### src/rtl/fft_ctrl_pkg.sv
`default_nettype none
// ============================================================================
//  Module      : fft_ctrl_pkg
//  Description : Shared state encoding and config-word helpers for the
//                XFFT frame controller.
//  Revision    : 1.0 - initial release
// ============================================================================
package fft_ctrl_pkg;

   // Input-side sequencer states
   typedef enum logic [1:0] {
      IDLE   = 2'd0,
      CONFIG = 2'd1,
      FILL   = 2'd2,
      SKIP   = 2'd3
   } ctrl_state_t;

   // Widest scale schedule (N_FFT = 12) and widest padded config word
   localparam int SCH_MAX_W = 24;
   localparam int CFG_MAX_W = 32;

   // Config tdata width: 1 direction bit + 2 bits per stage, byte padded
   function automatic int cfg_width(input int n_fft);
      return 8 * ((1 + 2 * n_fft + 7) / 8);
   endfunction

   // Config word: scale schedule above a forward-transform bit, zero padded
   function automatic logic [CFG_MAX_W-1:0] make_cfg(input logic [SCH_MAX_W-1:0] sch);
      return {{(CFG_MAX_W - SCH_MAX_W - 1){1'b0}}, sch, 1'b1};
   endfunction

endpackage
`default_nettype wire

### src/rtl/axis_if.sv
`default_nettype none
// ============================================================================
//  Module      : Axis_If
//  Description : Minimal AXI-Stream bundle (data/valid/ready/last).
//  Revision    : 1.0 - initial release
// ============================================================================
interface Axis_If #(
   parameter int DATA_WIDTH = 24
);
   logic [DATA_WIDTH-1:0] data;
   logic                  valid;
   logic                  ready;
   logic                  last;

   modport Master (output data, output valid, output last, input ready);
   modport Slave  (input data, input valid, input last, output ready);
endinterface
`default_nettype wire

### src/rtl/fft_out_monitor.sv
`default_nettype none
// ============================================================================
//  Module      : fft_out_monitor
//  Description : Tracks the FFT output stream: bin index, completed-frame
//                count and a sticky flag for tlast in the wrong place.
//  Revision    : 1.0 - initial release
// ============================================================================
module fft_out_monitor #(
   parameter int N_FFT = 9
) (
   input  logic             clk,
   input  logic             reset,
   input  logic             beat,
   input  logic             beat_last,
   output logic [N_FFT-1:0] bin_index,
   output logic [31:0]      frame_count,
   output logic             err_tlast
);

   localparam logic [N_FFT-1:0] LAST_BIN = '1;

   // Count beats and frames; bin_index free-runs and is never resynchronised
   always_ff @(posedge clk or posedge reset) begin
      if (reset) begin
         bin_index   <= '0;
         frame_count <= '0;
         err_tlast   <= 1'b0;
      end else if (beat) begin
         bin_index <= bin_index + N_FFT'(1);
         if (beat_last)
            frame_count <= frame_count + 32'd1;
         if (beat_last != (bin_index == LAST_BIN))
            err_tlast <= 1'b1;
      end
   end

endmodule
`default_nettype wire

### src/rtl/fft_frame_ctrl.sv
`default_nettype none
// ============================================================================
//  Module      : fft_frame_ctrl
//  Description : Cuts a continuous sample stream into 2^N_FFT frames for the
//                burst XFFT core, sends config words at frame boundaries,
//                optionally skips frames, and monitors the FFT output.
//  Revision    : 1.0 - initial release
// ============================================================================
module fft_frame_ctrl
   import fft_ctrl_pkg::*;
#(
   parameter int N_FFT      = 9,
   parameter int DATA_WIDTH = 24,
   parameter int SKIP_WIDTH = 16,
   parameter int CFG_WIDTH  = cfg_width(N_FFT)
) (
   input  logic                  clk,
   input  logic                  reset,
   input  logic                  enable,
   input  logic [SKIP_WIDTH-1:0] skip_frames,
   input  logic [2*N_FFT-1:0]    scale_sch,
   input  logic                  cfg_update,
   Axis_If.Slave                 samples_in,
   Axis_If.Master                fft_data,
   output logic [CFG_WIDTH-1:0]  fft_cfg_tdata,
   output logic                  fft_cfg_tvalid,
   input  logic                  fft_cfg_tready,
   Axis_If.Slave                 fft_result,
   Axis_If.Master                spec_out,
   output logic [N_FFT-1:0]      bin_index,
   output logic [31:0]           frame_count,
   output logic                  busy,
   output logic                  err_tlast
);

   localparam logic [N_FFT-1:0]      LAST_IDX = '1;
   localparam logic [SKIP_WIDTH-1:0] SKIP_ONE = SKIP_WIDTH'(1);

   ctrl_state_t           state;
   ctrl_state_t           nxt;
   logic [N_FFT-1:0]      sample_cnt;
   logic [SKIP_WIDTH-1:0] skip_cnt;
   logic                  cfg_pending;

   logic [DATA_WIDTH-1:0] sample_data;
   logic [DATA_WIDTH-1:0] result_data;
   logic [CFG_MAX_W-1:0]  cfg_word;
   logic                  in_fill;
   logic                  fill_hs;
   logic                  skip_hs;
   logic                  cnt_wrap;
   logic                  boundary_cfg;

   assign in_fill  = (state == FILL);
   assign cnt_wrap = (sample_cnt == LAST_IDX);
   assign fill_hs  = in_fill & samples_in.valid & fft_data.ready;
   assign skip_hs  = (state == SKIP) & samples_in.valid;
   assign cfg_word = make_cfg(SCH_MAX_W'(scale_sch));

   // Only FILL forwards samples; every other state drains upstream freely
   assign sample_data      = samples_in.data;
   assign fft_data.data    = sample_data;
   assign fft_data.valid   = in_fill & samples_in.valid;
   assign fft_data.last    = in_fill & cnt_wrap;
   assign samples_in.ready = in_fill ? fft_data.ready : 1'b1;

   // Output stream is a pure pass-through; the monitor only observes it
   assign result_data      = fft_result.data;
   assign spec_out.data    = result_data;
   assign spec_out.valid   = fft_result.valid;
   assign spec_out.last    = fft_result.last;
   assign fft_result.ready = spec_out.ready;

   assign busy = (state != IDLE);

   // Where to go once a frame or skip period is fully done
   assign boundary_cfg = cfg_pending;

   // Next-state decision; frames and skip periods are never cut short
   always_comb begin
      nxt = state;
      case (state)
         IDLE:
            if (enable)
               nxt = boundary_cfg ? CONFIG : FILL;
         CONFIG:
            if (fft_cfg_tvalid && fft_cfg_tready)
               nxt = FILL;
         FILL:
            if (fill_hs && cnt_wrap) begin
               if (!enable)
                  nxt = IDLE;
               else if (skip_frames != '0)
                  nxt = SKIP;
               else
                  nxt = boundary_cfg ? CONFIG : FILL;
            end
         SKIP:
            if (skip_hs && cnt_wrap && (skip_cnt == SKIP_ONE)) begin
               if (!enable)
                  nxt = IDLE;
               else
                  nxt = boundary_cfg ? CONFIG : FILL;
            end
         default:
            nxt = IDLE;
      endcase
   end

   // Sequencer registers, counters and the registered config channel
   always_ff @(posedge clk or posedge reset) begin
      if (reset) begin
         state          <= IDLE;
         sample_cnt     <= '0;
         skip_cnt       <= '0;
         cfg_pending    <= 1'b1;
         fft_cfg_tdata  <= '0;
         fft_cfg_tvalid <= 1'b0;
      end else begin
         state          <= nxt;
         fft_cfg_tvalid <= (nxt == CONFIG);

         // Entering CONFIG consumes the request unless a new one arrives now
         if ((nxt == CONFIG) && (state != CONFIG)) begin
            fft_cfg_tdata <= CFG_WIDTH'(cfg_word);
            cfg_pending   <= cfg_update;
         end else if (cfg_update) begin
            cfg_pending <= 1'b1;
         end

         if (fill_hs || skip_hs) begin
            if (cnt_wrap)
               sample_cnt <= '0;
            else
               sample_cnt <= sample_cnt + N_FFT'(1);
         end

         if (fill_hs && cnt_wrap && (nxt == SKIP))
            skip_cnt <= skip_frames;
         else if (skip_hs && cnt_wrap)
            skip_cnt <= skip_cnt - SKIP_ONE;

         if (state == CONFIG && nxt == FILL)
            sample_cnt <= '0;
      end
   end

   fft_out_monitor #(
      .N_FFT (N_FFT)
   ) u_out_monitor (
      .clk         (clk),
      .reset       (reset),
      .beat        (fft_result.valid & spec_out.ready),
      .beat_last   (fft_result.last),
      .bin_index   (bin_index),
      .frame_count (frame_count),
      .err_tlast   (err_tlast)
   );

endmodule
`default_nettype wire

### src/flat_wrapper.sv
// flat-port wrapper written by rule: the top's interface ports become plain ports
module fft_frame_ctrl_flat import fft_ctrl_pkg::*;
#(
   parameter int N_FFT      = 9,
   parameter int DATA_WIDTH = 24,
   parameter int SKIP_WIDTH = 16,
   parameter int CFG_WIDTH  = cfg_width(N_FFT)
)
  (clk, reset, enable, skip_frames, scale_sch, cfg_update, fft_cfg_tdata, fft_cfg_tvalid, fft_cfg_tready, bin_index, frame_count, busy, err_tlast, samples_in_data, samples_in_valid, samples_in_last, samples_in_ready, fft_data_data, fft_data_valid, fft_data_last, fft_data_ready, fft_result_data, fft_result_valid, fft_result_last, fft_result_ready, spec_out_data, spec_out_valid, spec_out_last, spec_out_ready);
  Axis_If #(.DATA_WIDTH(DATA_WIDTH)) samples_in_i ();
  Axis_If #(.DATA_WIDTH(DATA_WIDTH)) fft_data_i ();
  Axis_If #(.DATA_WIDTH(DATA_WIDTH)) fft_result_i ();
  Axis_If #(.DATA_WIDTH(DATA_WIDTH)) spec_out_i ();
  input  logic clk;
  input  logic reset;
  input  logic enable;
  input  logic [SKIP_WIDTH-1:0] skip_frames;
  input  logic [2*N_FFT-1:0] scale_sch;
  input  logic cfg_update;
  output logic [CFG_WIDTH-1:0] fft_cfg_tdata;
  output logic fft_cfg_tvalid;
  input  logic fft_cfg_tready;
  output logic [N_FFT-1:0] bin_index;
  output logic [31:0] frame_count;
  output logic busy;
  output logic err_tlast;
  input wire logic [$bits(samples_in_i.data)-1:0] samples_in_data;
  input wire logic [$bits(samples_in_i.valid)-1:0] samples_in_valid;
  input wire logic [$bits(samples_in_i.last)-1:0] samples_in_last;
  output wire logic [$bits(samples_in_i.ready)-1:0] samples_in_ready;
  output wire logic [$bits(fft_data_i.data)-1:0] fft_data_data;
  output wire logic [$bits(fft_data_i.valid)-1:0] fft_data_valid;
  output wire logic [$bits(fft_data_i.last)-1:0] fft_data_last;
  input wire logic [$bits(fft_data_i.ready)-1:0] fft_data_ready;
  input wire logic [$bits(fft_result_i.data)-1:0] fft_result_data;
  input wire logic [$bits(fft_result_i.valid)-1:0] fft_result_valid;
  input wire logic [$bits(fft_result_i.last)-1:0] fft_result_last;
  output wire logic [$bits(fft_result_i.ready)-1:0] fft_result_ready;
  output wire logic [$bits(spec_out_i.data)-1:0] spec_out_data;
  output wire logic [$bits(spec_out_i.valid)-1:0] spec_out_valid;
  output wire logic [$bits(spec_out_i.last)-1:0] spec_out_last;
  input wire logic [$bits(spec_out_i.ready)-1:0] spec_out_ready;
  assign samples_in_i.data = samples_in_data;
  assign samples_in_i.valid = samples_in_valid;
  assign samples_in_i.last = samples_in_last;
  assign samples_in_ready = samples_in_i.ready;
  assign fft_data_data = fft_data_i.data;
  assign fft_data_valid = fft_data_i.valid;
  assign fft_data_last = fft_data_i.last;
  assign fft_data_i.ready = fft_data_ready;
  assign fft_result_i.data = fft_result_data;
  assign fft_result_i.valid = fft_result_valid;
  assign fft_result_i.last = fft_result_last;
  assign fft_result_ready = fft_result_i.ready;
  assign spec_out_data = spec_out_i.data;
  assign spec_out_valid = spec_out_i.valid;
  assign spec_out_last = spec_out_i.last;
  assign spec_out_i.ready = spec_out_ready;
  fft_frame_ctrl #(.N_FFT(N_FFT), .DATA_WIDTH(DATA_WIDTH), .SKIP_WIDTH(SKIP_WIDTH), .CFG_WIDTH(CFG_WIDTH)) u_core (.clk(clk), .reset(reset), .enable(enable), .skip_frames(skip_frames), .scale_sch(scale_sch), .cfg_update(cfg_update), .samples_in(samples_in_i), .fft_data(fft_data_i), .fft_cfg_tdata(fft_cfg_tdata), .fft_cfg_tvalid(fft_cfg_tvalid), .fft_cfg_tready(fft_cfg_tready), .fft_result(fft_result_i), .spec_out(spec_out_i), .bin_index(bin_index), .frame_count(frame_count), .busy(busy), .err_tlast(err_tlast));
endmodule
### config.mk
export PLATFORM = ihp-sg13g2
export DESIGN_NAME = fft_frame_ctrl_flat
export DESIGN_NICKNAME = d
export VERILOG_FILES = /design/src/rtl/fft_ctrl_pkg.sv /design/src/rtl/axis_if.sv /design/src/rtl/fft_out_monitor.sv /design/src/rtl/fft_frame_ctrl.sv /design/src/flat_wrapper.sv
export SDC_FILE = /design/constraint.sdc
export NUM_CORES = 1
export LEC_CHECK = 0
export BUFFER_PORTS_ARGS = -buffer_cell sg13g2_buf_1
export CAP_MARGIN = 20
export CORE_ASPECT_RATIO = 0.8
export CORE_MARGIN = 22
export CORE_UTILIZATION = 50
export CTS_CLUSTER_DIAMETER = 150
export DETAILED_ROUTE_END_ITERATION = 6
export PLACE_DENSITY = 0.83
export SLEW_MARGIN = 10
export SYNTH_ARGS = -nofsm -noshare
export SYNTH_HDL_FRONTEND = slang
export SYNTH_SLANG_ARGS = --single-unit
### constraint.sdc
create_clock -name clk -period 5.74 [get_ports clk]
set_input_delay 0.287 -clock clk [delete_from_list [all_inputs] [get_ports clk]]
set_output_delay 0.287 -clock clk [all_outputs]
set_load 0.01 [all_outputs]
# == Yosys cells after proc, flatten, opt, wreduce, memory -nomap -nowiden ==
# Index checks and enable logic that the tools add are counted.
# op_classes
addsub,4
eq_ne,11
n_mux,17
bitwise_logic,5
reduce_logical,16
# op_table
op,count
32-bit by 1-bit adder with 32-bit output (second input constant),1
16-bit 2-to-1 mux,2
9-bit 2-to-1 mux,3
9-bit by 1-bit adder with 9-bit output (second input constant),2
9-bit == test (second input constant),2
16-bit by 1-bit == test with 1-bit output (second input constant),1
2-bit 2-to-1 mux,8
16-bit nonzero test,1
16-bit by 1-bit subtractor with 16-bit output (second input constant),1
2-bit == test (second input constant),4
2-bit case mux with 4 select lines,1
2-bit nonzero test,4
1-bit logical AND,7
1-bit AND,5
2-bit by 1-bit == test with 1-bit output (second input constant),2
2-bit AND reduction,2
1-bit 2-to-1 mux,3
2-bit zero test,1
2-bit by 1-bit inequality test with 1-bit output (second input constant),1
1-bit logical OR,1
1-bit inequality test,1
# word_totals
register_bits,90
inputBits,93
output_inout_bits,122
elab_cells,62

# == Logic depth before layout (Yosys ltp) ==
# Gate-level depths: netlist of run 1.
# depth
word_depth,9
ltp_mapped,9
depth_no_buf,6

# == Modules after synthesis ==
# A second synthesis of run 1 with hierarchy kept.
# hier_totals
hier_cells,468
hier_area_um2,8484.1
# by_module_without_submodules
mod,n_inst,cells_each,area_each_um2,seq_area_each_um2
fft_frame_ctrl,1,314,5062.1,2351.5
fft_out_monitor,1,154,3422.0,2057.5

# == Least setup slack after synthesis of run 1 ==
# No wires, ideal clock.
# synth_path
kind,input -> register
startpoint,input samples_in_valid
endpoint,register u_core.skip_cnt[1]
setup_ns,0.122
t_arrival_ns,1.467
slack_ns,4.151
cell_stages,8
cell_sequence,nand4_1 > nor3_2 > nand4_1 > a22oi_1 > or3_1 > buf_4 > buf_8 > mux2_1
# synth_via
elab_chain_len,8
word_cells_on_any_way,13
cone_classes,eq/ne (1); mux (4); bitwise (3); reduce/logical (5)
# synth_rtl
item,line_no,text
from (decl),flat_wrapper.sv:28,input wire logic [$bits(samples_in_i.valid)-1:0] samples_in_valid;
1-bit AND (on tied branches),"fft_frame_ctrl.sv:56, fft_frame_ctrl.sv:57",
1-bit AND or 1-bit logical AND (tied branches),"fft_frame_ctrl.sv:56, fft_frame_ctrl.sv:99, fft_frame_ctrl.sv:140",
1-bit logical AND (on tied branches),"fft_frame_ctrl.sv:90, fft_frame_ctrl.sv:138, fft_frame_ctrl.sv:99",
2-bit 2-to-1 mux (on tied branches),"fft_frame_ctrl.sv:90, fft_frame_ctrl.sv:99",
2-bit case mux with 4 select lines,fft_frame_ctrl.sv:82,case (state)
2-bit == test,fft_frame_ctrl.sv:138,if (fill_hs && cnt_wrap && (nxt == SKIP))
1-bit logical AND,fft_frame_ctrl.sv:138,
16-bit 2-to-1 mux or 2-bit nonzero test (tied branches),-,
to (signal assigned),fft_frame_ctrl.sv:139,skip_cnt <= skip_frames;
to (signal assigned),fft_frame_ctrl.sv:141,skip_cnt <= skip_cnt - SKIP_ONE;
to (decl),fft_frame_ctrl.sv:42,logic [SKIP_WIDTH-1:0] skip_cnt;
# Parallel ways exist; a longest one is shown, timed or not.
# A chain may end at the register's enable or synchronous reset.

# == Worst setup path after layout of run 1 ==
# layout_path
startpoint,register u_core.sample_cnt[4]
endpoint,register u_core.fft_cfg_tdata[16]
# layout_via
elab_chain_len,7
word_cells_on_any_way,9
cone_classes,eq/ne (2); mux (3); reduce/logical (4)
# layout_rtl
item,line_no,text
from (decl),fft_frame_ctrl.sv:41,logic [N_FFT-1:0] sample_cnt;
from (signal assigned),fft_frame_ctrl.sv:135,sample_cnt <= sample_cnt + N_FFT'(1);
9-bit == test (*),fft_frame_ctrl.sv:55,assign cnt_wrap = (sample_cnt == LAST_IDX);
1-bit logical AND (2 in a row),fft_frame_ctrl.sv:99,if (skip_hs && cnt_wrap && (skip_cnt == SKIP_ONE)) begin
2-bit 2-to-1 mux,fft_frame_ctrl.sv:99,
2-bit case mux with 4 select lines (*),fft_frame_ctrl.sv:82,
2-bit by 1-bit == test with 1-bit output (*),fft_frame_ctrl.sv:124,if ((nxt == CONFIG) && (state != CONFIG)) begin
1-bit logical AND (*),fft_frame_ctrl.sv:124,
to (signal assigned),fft_frame_ctrl.sv:125,fft_cfg_tdata <= CFG_WIDTH'(cfg_word);
to (decl),fft_frame_ctrl.sv:25,"output logic [CFG_WIDTH-1:0] fft_cfg_tdata,"
# Mark *: on every way between the ends. The rest lies on a longest branch, timed or not.

==> flow_summary_export.csv, run 1 <==
group,metric,value,unit
critical_path,reg2reg_from,"u_core.sample_cnt[4]",
placement,port_buffers,112,
critical_path,crit_chain,"nand4_1 -> nor3_2 -> nand4_1 -> o21ai_1 -> nand4_1 -> buf_1 -> mux2_1",
finish,antenna_cells,0,
timing,slew_viol_final,0,
status,status,"finished, violations left",
grt,grt_max_degree,17,
yosys,ys.flop_type,"dfrbpq_1",
timing,rsz0062_at_grt,"no",
critical_path,crit_type,"reg -> reg",
critical_path,crit_top_cell,"nand4_1",
timing,slew_headroom,0.793,
timing,post-route-min-period,2.38,ns
floorplan,initial_utilization,0.506,
clock_network,hold_buffers,0,
power,total_power,1.68,mW
grt,grt_overflow,0,
status,violations,"fanout limit",
timing,tightest_slew,0.518,ns
timing,drv_fanout,1,
finish,syn_to_final_growth,15.1,%
critical_path,critPathMaxStageDelay,0.47,ns
worst_hold_path,hp-class,"in -> reg",
route,viasPerCell,6.14,
critical_path,cp-start-kind,"flop",
clock_network,cts_setup_buffers,0,
yosys,yosysTopAreaCellShare,0.539,
route,route.metal4.wl,478,um
power,power_density,179,nW/um2
grt,track_usage,0.0705,
clock_network,cts.repair.resized,0,
clock_network,path_clk_slew,0.03,ns
floorplan,dieWidth,187,um
floorplan,ios,215,
route,antenna_left,0,
clock_network,htree_num_levels,4,
route,drt_first_pass_iters,4,
route,post_drt_wl_per_cell,28.4,um
critical_path,worst_path_max_delay_cell,"nand4_1",
timing,tns,0,ns
yosys,ys_ff_latch,90,
placement,hpwl,12000,um
clock_network,cts_tree,"built",
worst_hold_path,hp-start,"cfg_update",
critical_path,crit_fanout,8,
floorplan,fp-row-count,30,
floorplan,fp.dieArea,29600,um2
route,first_iter_violations,144,
placement,place_congestion,0.561,
route,vias,3268,
critical_path,arrival,2.55,ns
timing,fmax,421,MHz
route,wirelength,15100,um
clock_network,ctsLongestPathBuffers,2,
yosys,yosys_warnings,1,
yosys,synth_cells,441,
yosys,yosysMostFrequentCell,"dfrbpq_1",
finish,final_net_count,621,
clock_network,numClockSinks,90,
yosys,ys_seq_area_frac,0.539,
clock_network,clk_latency,0.30,ns
floorplan,coreArea,16200,um2
route,metal3_length,6550,um
finish,layout-drive-gt1-share,0.0357,
flow_run,maxCapViolations,0,
critical_path,crit_required,5.92,ns
timing,clock_skew,0.0103,ns
yosys,yosys-top-cells-count,"dfrbpq_1 (90), buf_1 (63), xnor2_1 (39)",
grt,grt_pass1_wl,23800,um
critical_path,worstSetupStartpoint,"u_core.sample_cnt[4]",
floorplan,die_y,158,um
floorplan,taps,0,
critical_path,endpoint_kind,"flop",
route,wl_metal2,8080,um
yosys,synth_area_leaders,"dfrbpq_1 (54%), mux2_1 (7.8%), xnor2_1 (6.9%)",
critical_path,crit_family,"simple AND/OR/NAND/NOR gates",
grt,grt_antenna_before_repair,0,
grt,grt_pass1_vias,3466,
timing,finalHoldViolations,0,
route,drcViolationCount,0,
critical_path,path_buf_inv,1,
clock_network,numCtsBuffers,17,
yosys,synth_cell_types,29,
yosys,synth_top_cell_by_area,"dfrbpq_1",
power,ir_drop,2.07,mV
yosys,syn_avg_cell_area,18.6,um2
power,total_leakage_power,483,nW
clock_network,cts-root-buf,"buf_8",
yosys,syn-cell-area,8180,um2
timing,setup_viol,0,
timing,period_share,0.414,
==> flip-flops by register name, indices dropped and copies added (netlist names) <==
register	count
u_core.u_out_monitor.frame_count	32
u_core.fft_cfg_tdata	19
u_core.skip_cnt	16
u_core.sample_cnt	9
u_core.u_out_monitor.bin_index	9
u_core.state	2
u_core.boundary_cfg	1
u_core.fft_cfg_tvalid	1
u_core.u_out_monitor.err_tlast	1
==> metal layers <==
layer   track usage  share of wire
Metal2        0.182           0.53
Metal4      0.00505          0.032
Metal5            0        0.00060
Metal3        0.103           0.43
==> stage by stage <==
step	setup slack, ns	hold WS, ns	utilization	area (um2)	std cells
final	3.36	0.101	0.583	9420	532
after global routing	3.12	0.0803	0.583	9420	532
after CTS	3.34	0.0856	0.583	9420	532
after detailed placement	3.29	0.274	0.534	8640	509
after global placement	3.41	0.269	0.534	8640	509
after floorplan	3.69	0.286	-	8210	445
==> where the power goes <==
group          switching, mW  total (mW)  internal [mW]
Clock                  0.188       0.608          0.420
Combinational         0.0605       0.107         0.0467
Sequential            0.0421       0.969          0.926
==> worst paths after layout <==
check,to,cells after the start,slack (ns)
worst max-delay path,u_core.fft_cfg_tdata[16],7,3.36
worst min-delay path,u_core.boundary_cfg,2,0.10
worst max register to register,u_core.fft_cfg_tdata[16],7,3.36
worst min register to register,u_core.u_out_monitor.frame_count[31],1,0.28
max in group asynchronous,u_core.skip_cnt[15],5,4.61
min in group asynchronous,u_core.fft_cfg_tdata[7],2,0.32
==> kinds of logic (layout without fill, tap and decap cells) <==
logic type | after synthesis | count (layout) | share of synthesized area
and+or+nand+nor | 158 | 158 | 0.180
DFF | 90 | 90 | 0.539
buffers and inverters | 79 | 166 | 0.0720
xor gates and xnor gates | 63 | 63 | 0.112
muxes | 35 | 35 | 0.0776
AOI/OAI and AO/OA | 15 | 15 | 0.0186
other | 1 | 5 | 0.000887
==> cell usage in the layout (no fill, tap or decap), drive strengths merged <==
cell	count
buf	148
dfrbpq	90
xnor2	39
mux2	35
nand2	27
xor2	24
nand3	22
nor2	20
nand4	19
inv	18
nor4	17
nor3	13
and2	11
nand2b	9
nor2b	5
a21oi	5
o21ai	5
tielo	5
a21o	4
or2	4
and4	3
nand3b	2
or4	2
or3	2
and3	2
a22oi	1
==> layout make-up <==
type                    instances  area, um2
fillers                       822       6740
multi-input cells             271       3180
repair buffers                131        951
clock inverters                 6       32.7
inverters                      12       65.3
clock buffers                  17        749
tie cells                       5       36.3
flip-flops and latches         90       4410
No activity file was read; power rests on OpenSTA's default activity.
==> inputs of run 2 (changes only) <==
CORE_UTILIZATION = 49   (was 50)
PLACE_DENSITY = 0.82   (was 0.83)
clock period = 2.5 ns   (was 5.74 ns; I/O delays follow)
==> flow_summary_export.csv, run 2 (synthesis gave the netlist of run 1 again) <==
group,metric,value,unit
grt,grt_pass1_wl,23800,um
critical_path,cp-start-kind,"flop",
route,wl_metal2,7640,um
grt,track_usage,0.0698,
placement,hpwl,12300,um
timing,slew_headroom,0.808,
route,viasPerCell,5.95,
floorplan,coreArea,16300,um2
route,antenna_left,0,
timing,clock_skew,0.00408,ns
flow_run,maxCapViolations,0,
worst_hold_path,hp-start,"scale_sch[5]",
critical_path,worstSetupStartpoint,"u_core.sample_cnt[6]",
status,status,"finished, violations left",
timing,tightest_slew,0.482,ns
timing,tns,0,ns
finish,final_cell_mix,"buf_1 (138), dfrbpq_1 (90), xnor2_1 (39), mux2_1 (35), nand2_1 (27)",
clock_network,cts_setup_buffers,0,
floorplan,taps,0,
floorplan,die_y,160,um
route,first_iter_violations,142,
finish,top_register,"u_core.u_out_monitor.frame_count",
finish,reg_top3,"u_core.u_out_monitor.frame_count: 32 flops, u_core.fft_cfg_tdata: 19 flops, u_core.skip_cnt: 16 flops",
grt,grt_pass1_vias,3461,
finish,utilization,0.582,
clock_network,htree_num_levels,4,
timing,fmax,490,MHz
finish,largest_register_ffs,32,
worst_hold_path,hp-class,"in -> reg",
route,drcViolationCount,0,
status,violations,"fanout limit",
floorplan,ios,215,
grt,grt_overflow,0,
finish,antenna_cells,0,
route,route.metal4.wl,286,um
critical_path,reg2reg_from,"u_core.sample_cnt[6]",
finish,fill_cells,831,
finish,register_area,4410,um2
route,vias,3218,
finish,multi_input_area,3180,um2
clock_network,cts_tree,"built",
finish,final_net_count,630,
clock_network,numClockSinks,90,
finish,layout-drive-gt1-share,0.0370,
floorplan,initial_utilization,0.501,
timing,period_share,0.816,
placement,port_buffers,112,
grt,grt_max_degree,17,
route,drt_first_pass_iters,4,
timing,finalHoldViolations,0,
floorplan,dieWidth,188,um
power,ir_drop,4.43,mV
power,total_leakage_power,489,nW
route,post_drt_wl_per_cell,28.0,um
clock_network,path_clk_slew,0.03,ns
critical_path,arrival,2.21,ns
floorplan,fp.dieArea,30100,um2
timing,setup_viol,0,
critical_path,crit_type,"reg -> reg",
route,metal3_length,7220,um
clock_network,clk_latency,0.29,ns
timing,post-route-min-period,2.04,ns
critical_path,endpoint_kind,"flop",
timing,slew_viol_final,0,
clock_network,ctsLongestPathBuffers,2,
timing,drv_fanout,1,
power,power_density,407,nW/um2
clock_network,cts-root-buf,"buf_8",
grt,grt_antenna_before_repair,0,
finish,final_common_cell,"buf_1",
clock_network,numCtsBuffers,17,
route,wirelength,15100,um
critical_path,crit_required,2.67,ns
critical_path,crit_fanout,8,
finish,syn_to_final_growth,16.0,%
timing,rsz0062_at_grt,"no",
placement,place_congestion,0.596,
floorplan,fp-row-count,30,
==> run 2: stage by stage <==
step	hold slack (ns)	power [mW]	setup WS, ns	cell area, um2	std cells
final	0.0257	3.87	0.459	9500	541
after global routing	0.00424	3.99	0.262	9500	541
after CTS	0.00335	3.91	0.463	9500	541
after detailed placement	0.250	2.49	0.484	8700	517
after global placement	0.250	2.47	0.586	8700	517
after floorplan	0.178	2.40	0.612	8210	445
==> run 2: power by group <==
group	internal [mW]	switching, mW
clock	0.963	0.433
sequential	2.13	0.0957
combinational	0.109	0.139
==> run 2: worst paths after layout <==
kind	endpoint	slack (ns)	depth (start not counted)
min in group asynchronous	u_core.skip_cnt[15]	0.14	2
worst max-delay path	u_core.skip_cnt[9]	0.46	7
worst min register to register	u_core.u_out_monitor.frame_count[31]	0.28	1
max in group asynchronous	u_core.u_out_monitor.frame_count[27]	1.71	5
worst min-delay path	u_core.fft_cfg_tdata[6]	0.03	2
worst max register to register	u_core.skip_cnt[9]	0.46	7
==> run 2: layer usage <==
layer | vias up | track usage | share of wire
Metal5 | - | 0 | 0
Metal4 | 0 | 0.00460 | 0.019
Metal3 | 66 | 0.117 | 0.48
Metal2 | 1443 | 0.163 | 0.50
Metal1 | 1709 | - | -
==> run 2: timing repair <==
item,4_1_cts,5_1_grt
hold buffers,1,0
gates resized for setup,0,0
hold endpoints to repair,1,0
==> run 2: final cells by class <==
class | instances | area share
multi-input cells | 271 | 0.335
clock buffers | 17 | 0.0789
repair buffers | 140 | 0.108
tie cells | 5 | 0.00382
flip-flops and latches | 90 | 0.464
clock inverters | 6 | 0.00344
inverters | 12 | 0.00688
==> run 2: critical path, cell delays in order (launching register included) <==
cell      delay, ns
dfrbpq_1       0.23
nand4_1        0.27
nor3_2         0.30
nand4_1        0.22
a22oi_1        0.20
or3_1          0.27
buf_1          0.22
mux2_1         0.20
==> inputs of run 3 (changes only) <==
clock period = 2 ns   (was 2.5 ns; I/O delays follow)
==> flow_summary_export.csv, run 3 (synthesis gave the netlist of run 1 again) <==
group,metric,value,unit
clock_network,clk_latency,0.29,ns
timing,drv_fanout,1,
timing,hold-worst-slack,0.0178,ns
route,viasPerCell,6.04,
finish,syn_to_final_growth,20.3,%
critical_path,crit_fanout,8,
floorplan,die_y,160,um
critical_path,crit_required,2.17,ns
timing,clock_skew,0.00865,ns
route,wirelength,16300,um
timing,slew_viol_final,0,
grt,grt_pass1_vias,3566,
clock_network,htree_num_levels,4,
timing,rsz0062_at_grt,"no",
clock_network,ctsLongestPathBuffers,2,
grt,grt_antenna_before_repair,0,
placement,port_buffers,112,
critical_path,worst_path_max_delay_cell,"dfrbpq_1",
finish,final_common_cell,"buf_1",
clock_network,cts-root-buf,"buf_8",
worst_hold_path,holdPathStages,2,
route,post_drt_wl_per_cell,29.0,um
finish,final_cell_mix,"buf_1 (140), dfrbpq_1 (90), xnor2_1 (39), mux2_1 (35), nand2_1 (27)",
critical_path,cp-start-kind,"flop",
finish,antenna_cells,0,
timing,period_share,0.935,
timing,tns,0,ns
critical_path,endpoint_kind,"flop",
critical_path,r2r_end,"u_core.fft_cfg_tdata[1]",
route,metal3_length,7360,um
route,wl_metal2,8480,um
power,total_leakage_power,476,nW
timing,setup_viol,0,
finish,fill_cells,815,
floorplan,dieWidth,188,um
floorplan,ios,215,
critical_path,crit_type,"reg -> reg",
timing,slew_headroom,0.849,
clock_network,numCtsBuffers,17,
worst_hold_path,hp-class,"in -> reg",
clock_network,path_clk_slew,0.03,ns
worst_hold_path,hp-start,"scale_sch[6]",
floorplan,fp.dieArea,30100,um2
floorplan,fp-row-count,30,
finish,reg_top3,"u_core.u_out_monitor.frame_count: 32 flops, u_core.fft_cfg_tdata: 19 flops, u_core.skip_cnt: 16 flops",
finish,layout-drive-gt1-share,0.0443,
timing,fmax,535,MHz
floorplan,taps,0,
grt,track_usage,0.0727,
finish,top_register,"u_core.u_out_monitor.frame_count",
clock_network,numClockSinks,90,
finish,largest_register_ffs,32,
grt,grt_overflow,0,
route,route.metal4.wl,496,um
critical_path,worstSetupStartpoint,"u_core.sample_cnt[7]",
worst_hold_path,hold_path_end,"u_core.fft_cfg_tdata[7]",
flow_run,maxCapViolations,0,
floorplan,coreArea,16300,um2
route,vias,3404,
clock_network,cts_tree,"built",
route,antenna_left,0,
timing,finalHoldViolations,0,
status,violations,"fanout limit",
critical_path,critPathMaxStageDelay,0.22,ns
placement,hpwl,12700,um
grt,grt_max_degree,17,
power,ir_drop,4.63,mV
critical_path,crit_top_cell,"nand4_1",
route,drt_first_pass_iters,4,
critical_path,crit_chain,"nand4_1 -> buf_2 -> nor3_2 -> buf_8 -> buf_1 -> nand4_1 -> o21ai_1 -> nand4_1 -> buf_4 -> buf_2 -> mux2_1",
critical_path,arrival,2.04,ns
route,first_iter_violations,146,
status,status,"finished, violations left",
route,drcViolationCount,0,
timing,tightest_slew,0.378,ns
critical_path,r2r_slack,0.13,ns
placement,place_congestion,0.602,
grt,grt_pass1_wl,25000,um
floorplan,initial_utilization,0.501,
critical_path,reg2reg_from,"u_core.sample_cnt[7]",
timing,post-route-min-period,1.87,ns
power,power_density,491,nW/um2
finish,final_net_count,653,
critical_path,r2r_cells,11,
[run 3: changes by cell type in the layout (fill, tap and decap cells not counted), sizes merged]
cell and change:
dlygate4sd3 +17, buf +6
[run 3: how the worst max path moves through the flow]
stage	depth (start not counted)	endpoint
after CTS	7	u_core.skip_cnt[15]
final	11	u_core.fft_cfg_tdata[1]
after floorplan	1	u_core.boundary_cfg
after global routing	11	u_core.fft_cfg_tdata[1]
after detailed placement	7	u_core.skip_cnt[3]
after global placement	7	u_core.skip_cnt[7]
[run 3: layout make-up]
cell class                      instances  area, um2  area share
Clock buffer                           17        749      0.0761
Clock inverter                          6       32.7     0.00332
Inverter                               12       65.3     0.00663
Multi-Input combinational cell        271       3180       0.323
Sequential cell                        90       4410       0.448
Tie cell                                5       36.3     0.00368
Timing Repair Buffer                  163       1380       0.140
[run 3: power by group]
group          switching, mW  internal (mW)
clock network          0.520           1.20
logic                  0.178          0.156
registers              0.121           2.66
total                  0.818           4.02
[run 3: metrics by stage]
step,worst slack [ns],utilization,std cells,instance area [um2],total power [mW]
finish,0.129,0.603,564,9850,4.84
global route,0.0112,0.603,564,9850,4.98
CTS,0.0615,0.599,559,9780,4.88
detailed placement,0.0835,0.534,519,8720,3.12
global placement,0.195,0.534,519,8720,3.10
floorplan,0.137,-,445,8210,3.00
[run 3: layer usage]
metal / vias up / share of wire / global-route usage
Metal3: 106 / 0.45 / 0.114
Metal2: 1543 / 0.52 / 0.181
Metal4: 0 / 0.030 / 0.00312
Metal5: - / 0 / 0
Metal1: 1755 / - / -
[run 3: what timing repair did]
| action | 4_1_cts | 5_1_grt |
|---|---|---|
| gates resized for setup | 0 | 1 |
| setup buffers | 0 | 4 |
| setup endpoints to repair | 0 | 23 |
| endpoints found under the hold margin | 17 | 1 |
| hold buffers | 17 | 1 |
[run 3: worst max-delay path: cells and delay by family (launching register included)]
kind            cells  cell delay [ns]
flops               1             0.22
simple gates        4             0.61
mux                 1             0.17
buf+inv             5             0.63
compound gates      1             0.13
